**src/rtl/vadd_pkg.sv**
```systemverilog
// Shared definitions for the binary16 vector adder: field positions,
// special encodings, the element type and the controller state encoding.
package vadd_pkg;

    localparam int SIGN_BIT = 15;
    localparam int EXP_MSB  = 14;
    localparam int EXP_LSB  = 10;
    localparam int MAN_MSB  = 9;
    localparam int BIAS     = 15;
    localparam logic [4:0] EXP_MAX = 5'h1F;

    typedef logic [15:0] fp16_t;

    localparam fp16_t QNAN = 16'h7E00;
    localparam fp16_t PINF = 16'h7C00;
    localparam fp16_t MAXF = 16'h7BFF;

    typedef enum logic [1:0] {
        IDLE,
        RUN,
        DONE
    } state_t;

endpackage

```
**src/rtl/vec_fp16_add_seq_fp16_add_unit.sv**
```systemverilog
// Combinational single-lane binary16 adder with round-to-nearest-even.
// Subnormal inputs act as signed zero, underflow flushes to +0.
// Build option VADD_SAT_EN: overflow saturates to +/-max finite instead of +/-inf.
module fp16_add_unit
    import vadd_pkg::*;
(
    input  fp16_t a,
    input  fp16_t b,
    output fp16_t sum,
    output logic  ovf
);

    // Round an aligned 14-bit significand (11 kept bits, guard, round, sticky)
    // to 11 bits; bit 11 of the result flags a carry out of the mantissa.
    function automatic logic [11:0] round_rne(input logic [13:0] n);
        logic inc;
        inc = n[2] & (n[1] | n[0] | n[3]);
        return {1'b0, n[13:3]} + {11'b0, inc};
    endfunction

    // Encoding returned when a finite sum exceeds the largest finite value.
    function automatic fp16_t ovf_result(input logic s);
`ifdef VADD_SAT_EN
        return {s, MAXF[14:0]};
`else
        return {s, PINF[14:0]};
`endif
    endfunction

    logic [4:0]  ea, eb, e_big, e_small, diff;
    logic [9:0]  ma, mb;
    logic        sa, sb, a_nan, b_nan, a_inf, b_inf, a_zero, b_zero;
    logic        swap, s_big, eff_sub, sticky, found;
    logic [10:0] m_big, m_small;
    logic [13:0] big_x, small_x, small_al, lost_mask, norm;
    logic [14:0] raw;
    logic [3:0]  lz;
    logic [11:0] rnd;
    logic signed [6:0] e_norm, e_fin;
    logic [9:0]  frac;

    assign sa = a[SIGN_BIT];
    assign sb = b[SIGN_BIT];
    assign ea = a[EXP_MSB:EXP_LSB];
    assign eb = b[EXP_MSB:EXP_LSB];
    assign ma = a[MAN_MSB:0];
    assign mb = b[MAN_MSB:0];

    assign a_nan  = (ea == EXP_MAX) && (ma != '0);
    assign b_nan  = (eb == EXP_MAX) && (mb != '0);
    assign a_inf  = (ea == EXP_MAX) && (ma == '0);
    assign b_inf  = (eb == EXP_MAX) && (mb == '0);
    assign a_zero = (ea == '0);
    assign b_zero = (eb == '0);

    // Finite path: align smaller magnitude, add/subtract, normalise, round.
    always_comb begin
        swap     = (b[14:0] > a[14:0]);
        s_big    = swap ? sb : sa;
        e_big    = swap ? eb : ea;
        e_small  = swap ? ea : eb;
        m_big    = {1'b1, (swap ? mb : ma)};
        m_small  = {1'b1, (swap ? ma : mb)};
        eff_sub  = sa ^ sb;
        diff     = e_big - e_small;
        big_x    = {m_big, 3'b000};
        small_x  = {m_small, 3'b000};
        lost_mask = '0;
        small_al = '0;
        sticky   = 1'b0;
        if (diff >= 5'd14) begin
            sticky = 1'b1;
        end else begin
            lost_mask = ~(14'h3FFF << diff);
            small_al  = small_x >> diff;
            sticky    = |(small_x & lost_mask);
        end
        small_al[0] = small_al[0] | sticky;

        raw = eff_sub ? ({1'b0, big_x} - {1'b0, small_al})
                      : ({1'b0, big_x} + {1'b0, small_al});

        lz    = '0;
        found = 1'b0;
        for (int i = 13; i >= 0; i--) begin
            if (!found) begin
                if (raw[i]) found = 1'b1;
                else        lz = lz + 4'd1;
            end
        end

        if (raw[14]) begin
            norm   = {raw[14:2], raw[1] | raw[0]};
            e_norm = $signed({2'b00, e_big}) + 7'sd1;
        end else begin
            norm   = raw[13:0] << lz;
            e_norm = $signed({2'b00, e_big}) - $signed({3'b000, lz});
        end

        rnd = round_rne(norm);
        if (rnd[11]) begin
            e_fin = e_norm + 7'sd1;
            frac  = rnd[10:1];
        end else begin
            e_fin = e_norm;
            frac  = rnd[9:0];
        end
    end

    // Special-case selection ahead of the finite result.
    always_comb begin
        sum = '0;
        ovf = 1'b0;
        if (a_nan || b_nan || (a_inf && b_inf && (sa != sb))) begin
            sum = QNAN;
        end else if (a_inf) begin
            sum = a;
        end else if (b_inf) begin
            sum = b;
        end else if (a_zero && b_zero) begin
            sum = {sa & sb, 15'b0};
        end else if (a_zero) begin
            sum = b;
        end else if (b_zero) begin
            sum = a;
        end else if (raw == '0 || e_fin < 7'sd1) begin
            sum = '0;
        end else if (e_fin >= 7'sd31) begin
            sum = ovf_result(s_big);
            ovf = 1'b1;
        end else begin
            sum = {s_big, e_fin[4:0], frac};
        end
    end

endmodule

```
**src/rtl/vec_fp16_add_seq.sv**
```systemverilog
// Sequential binary16 vector adder: LANES elements, PAR lanes per beat,
// start/busy/done handshake. Build option VADD_SAT_EN (in fp16_add_unit)
// selects saturating overflow.
module vec_fp16_add_seq
    import vadd_pkg::*;
#(
    parameter int LANES = 16,
    parameter int PAR   = 4,
    parameter int EW    = 16
) (
    input  logic                  clk,
    input  logic                  rst_n,
    input  logic                  start,
    input  logic [LANES*EW-1:0]   a,
    input  logic [LANES*EW-1:0]   b,
    output logic                  busy,
    output logic                  done,
    output logic [LANES*EW-1:0]   sum,
    output logic [LANES-1:0]      ovf_lane,
    output logic                  g_flag
);

    localparam int BEATS = LANES / PAR;
    localparam int BW    = (BEATS > 1) ? $clog2(BEATS) : 1;
    localparam logic [BW-1:0] LAST = BW'(BEATS - 1);

    if (EW != 16 || (LANES % PAR) != 0) begin : g_bad_cfg
        $error("vec_fp16_add_seq: EW must be 16 and LANES a multiple of PAR");
    end

    state_t              state, state_next;
    logic [BW-1:0]       beat;
    logic [LANES*EW-1:0] op_a, op_b;
    logic [PAR*EW-1:0]   cur_a, cur_b, res;
    logic [PAR-1:0]      res_ovf;
    logic                accept;

    assign accept = (state == IDLE) && start && !done;
    assign busy   = (state != IDLE);

    // State register.
    always_ff @(posedge clk or negedge rst_n) begin
        if (!rst_n) state <= IDLE;
        else        state <= state_next;
    end

    // Next-state logic.
    always_comb begin
        state_next = state;
        case (state)
            IDLE:    if (accept) state_next = RUN;
            RUN:     if (beat == LAST) state_next = DONE;
            DONE:    state_next = IDLE;
            default: state_next = IDLE;
        endcase
    end

    // Operand capture on an accepted start; later input changes are ignored.
    always_ff @(posedge clk) begin
        if (accept) begin
            op_a <= a;
            op_b <= b;
        end
    end

    // Select the operand slice for the current beat.
    always_comb begin
        cur_a = '0;
        cur_b = '0;
        for (int k = 0; k < BEATS; k++) begin
            if (beat == BW'(k)) begin
                cur_a = op_a[k*PAR*EW +: PAR*EW];
                cur_b = op_b[k*PAR*EW +: PAR*EW];
            end
        end
    end

    for (genvar g = 0; g < PAR; g++) begin : g_lane
        fp16_add_unit u_add (
            .a   (cur_a[g*EW +: EW]),
            .b   (cur_b[g*EW +: EW]),
            .sum (res[g*EW +: EW]),
            .ovf (res_ovf[g])
        );
    end

    // Beat counter, result write-back, done pulse and global flag.
    always_ff @(posedge clk or negedge rst_n) begin
        if (!rst_n) begin
            beat     <= '0;
            done     <= 1'b0;
            g_flag   <= 1'b0;
            ovf_lane <= '0;
            sum      <= '0;
        end else begin
            done <= 1'b0;
            if (accept) begin
                beat     <= '0;
                ovf_lane <= '0;
                g_flag   <= 1'b0;
            end
            if (state == RUN) begin
                beat <= beat + BW'(1);
                for (int k = 0; k < BEATS; k++) begin
                    if (beat == BW'(k)) begin
                        sum[k*PAR*EW +: PAR*EW] <= res;
                        ovf_lane[k*PAR +: PAR]  <= res_ovf;
                    end
                end
            end
            if (state == DONE) begin
                done   <= 1'b1;
                g_flag <= |ovf_lane;
            end
        end
    end

endmodule
```
**config.mk**
```make
export PLATFORM = asap7
export DESIGN_NAME = vec_fp16_add_seq
export DESIGN_NICKNAME = d
export VERILOG_FILES = /design/src/rtl/vadd_pkg.sv /design/src/rtl/vec_fp16_add_seq_fp16_add_unit.sv /design/src/rtl/vec_fp16_add_seq.sv
export SDC_FILE = /design/constraint.sdc
export NUM_CORES = 2
export LEC_CHECK = 0
export BUFFER_PORTS_ARGS = -buffer_cell BUFx2_ASAP7_75t_R
export CORE_MARGIN = 1
export CORE_UTILIZATION = 35
export CORNER = TC
export CTS_CLUSTER_DIAMETER = 8
export DETAILED_ROUTE_END_ITERATION = 7
export SYNTH_ARGS = -nofsm -noshare
export SYNTH_HDL_FRONTEND = slang
export SYNTH_SLANG_ARGS = --single-unit
```
**constraint.sdc**
```tcl
# times in ps, capacitances in fF
create_clock -name clk -period 2040 [get_ports clk]
set_clock_uncertainty 20 [all_clocks]
set_input_delay 408 -clock clk [delete_from_list [all_inputs] [get_ports clk]]
set_output_delay 408 -clock clk [all_outputs]
set_load 0.5 [all_outputs]
```
==> run metrics <==
result of the run=finished, violations left; failing checks=slew limit; arrival time worst endpoint=~1900 ps; setup violators final=0; Core ar.=2590 µm²; Clock transition at path regs=about 14 ps; postcts setup bufs=0; fin crit share=0.891; fraction of layout cells with a size suffix above 1=0.355; post-DP HPWL=23.1 mm; Startpoint Class=flip-flop; Worst R2R Setup Slack=222 ps; Max-slew headroom=-0.118; CTS tree=built; Resize count post-CTS=0; DR vias/cell=8.50; Max Cap Viol=0; Worst EP required=2093 ps; wire length per cell=3.33 µm; ANT cells=0; Placer Congestion=0.633; CP max-delay cell=DFFASRHQNx1; clk root buf=BUFx16f; CTS Hold Bufs=0; register area=255 µm²; Routed Antenna Nets=0; vias in the first global route=62.9k; Post-Route WL=29.2 mm; Worst-Skew Late Latency=99 ps; maximum level of the CTS H-tree=3; area of the mapped netlist=912 µm²; Ports=790; post-synthesis average cell area=0.122 µm²; global route total overflow=0; DR DRC count=0; RSZ-0062 raised after global routing=false; Layout area overhead=10.4%; Most common cell on crit path=OA211x2; TNS Setup=0 ps; area of the multi-input gates=591 µm²; largest net degree at the start of global routing=about 170; IO Port Bufs=789; Die W=53.0 µm; CP top delay family=compound AO/OA/AOI/OAI gates; HP Class=flip-flop to flip-flop; Vias=74.7k; top_reg_cell synth=DFFHQNx1; first-pass GRT wire length=41.1 mm; fmax=550 MHz; global route hottest layer=M2; post-synth cell types=59; global-route M3 utilization=0.213; yosys warns=1; worst stage delay on the critical path=112 ps; Pins Over Slew Limit=68; GRT Total Usage=0.118; FF+latch count, synth=790; Mapped Cells=7447; M2 Usage GRT=0.293; Die Y=53.0 µm; critical path class=flip-flop to flip-flop; maximum buffer depth of the clock tree=3; drt first-iter violations=2033; NumNets Final=8686; Max Fanout on Critical Path=43; Initial Util=0.352; min Tclk post-route=1818 ps; DR WL M3=12.6 mm; M4 wire length=4.62 mm; ys async rst share=0.352; Crit. End Element=flip-flop; Seq/Total Area, Yosys=0.279; first drt pass iteration count=5; Die Area=2810 µm²; Slew @ Worst Pin=358 ps; M4 Use GR=0.0561; cts bufs inserted=69; Final Hold Vio Count=0; # clock sinks=790; wl on M2=11.3 mm; final-layout fill cell count=about 13k; Crit path buffers/inverters=3; Cell Rows=188
## cells by family (layout without fill, tap and decap cells)
kind of cell | Yosys count | after routing | synth area share
AO/OA/AOI/OAI | 2526 | 2526 | 0.321
flip-flops | 790 | 790 | 0.279
XOR/XNOR | 204 | 204 | 0.0359
buffers and inverters | 1067 | 1562 | 0.0722
AND/OR/NAND/NOR | 2771 | 2771 | 0.278
other | 1 | 278 | 0.0000480
adder cells (fa/ha/maj) | 88 | 88 | 0.0132
## final cells by class
type / instances / area share
tap: 566 / 0.0164
inverter: 601 / 0.0263
clock buffer: 85 / 0.0322
clock inverter: 41 / 0.00911
multi-input combinational: 5589 / 0.588
sequential: 790 / 0.253
timing repair buffer: 835 / 0.0632
tie: 278 / 0.0121
## metrics by stage
| step | utilization | cell area, µm² | instances | hold WS [ps] | setup slack [ps] |
|---|---|---|---|---|---|
| after CTS | 0.389 | 1010 | 8783 | 38.1 | 252 |
| after global placement | 0.372 | 964 | 8657 | 37.4 | 282 |
| final | 0.389 | 1010 | 8785 | 38.1 | 222 |
| after global routing | 0.389 | 1010 | 8785 | 39.3 | 174 |
| after detailed placement | 0.372 | 964 | 8657 | 37.3 | 258 |
| after floorplan | - | 924 | 7724 | 35.3 | 662 |
## synthesized netlist by cell type (all sizes together) (10+ instances only)
library cell  instances  area share
XNOR2               153       0.027
AOI221               22      0.0049
NAND3                35      0.0062
OR4                  75      0.0084
NOR3                 43      0.0077
MAJ                  81       0.012
NAND2               581       0.056
AND2                513       0.050
OA21                310       0.035
AO22                 46      0.0066
INV                 601       0.029
AND5                 27      0.0035
BUF                 466       0.043
OAI21               145       0.019
AO21               1023       0.099
OA33                 10      0.0016
OA22                 39      0.0062
AO31                 37      0.0095
AO32                 42      0.0054
NOR2                705       0.068
DFFHQN              512        0.16
OA221                12      0.0031
AOI22                45      0.0072
AO221               105       0.017
XOR2                 51      0.0090
AOI21               137       0.018
OA211               344       0.044
DFFASRHQN           278        0.12
OR5                  41      0.0052
AO211                86       0.022
OAI22                14      0.0022
AND4                 93       0.011
OR3                 226       0.022
OA31                 29      0.0070
AND3                209       0.020
OR2                 223       0.021
AOI211               70       0.013
## metal layers
metal,vias up,part of all wire
M7,-,0.00058
M4,562,0.16
M2,40900,0.39
M6,2,0.0017
M1,27300,-
M5,39,0.025
M3,5876,0.43
## state kept, by name, summed over array words and instances, names as in the netlist
signal and flops:
op_a 256, op_b 256, sum 256, ovf_lane 16, beat 2, state 2
done 1, g_flag 1
## cells in the final DEF (no fill, tap or decap), types with 51 or more instances in the layout
master         n
AND4x1        86
OAI21x1      145
XOR2x2        51
TIEHIx1      278
OR4x1         73
OA211x2      344
MAJx2         81
XNOR2x2      149
AO21x1       996
DFFHQNx1     512
AO221x1      105
OR2x2        223
AOI211x1      70
OR3x1        224
NOR2x1       701
BUFx2        793
AND3x1       205
OA21x2       310
DFFASRHQNx1  278
AOI21x1      137
AO211x2       86
BUFx24        66
NAND2x1      576
AND2x2       507
INVx1        594
## worst reg2reg max path: cells and delay by family, from the launching register on
kind	cells	stage delay, ps
flops	1	112
compound gates	18	764
xor+xnor	1	85
buf+inv	3	180
simple gates	12	634
## path summary, 6_finish.rpt
kind                       startpoint       end  cells after the start
setup / recovery              beat[0]  sum[121]                     34
hold / removal               sum[188]  sum[188]                      1
setup reg to reg              beat[0]  sum[121]                     34
hold reg to reg              sum[188]  sum[188]                      1
max in group asynchronous       rst_n  sum[114]                      3
min in group asynchronous       rst_n  sum[152]                      1
Power is not shown: default switching activity piles up to over one toggle a cycle in this logic, so the estimate is an artifact.
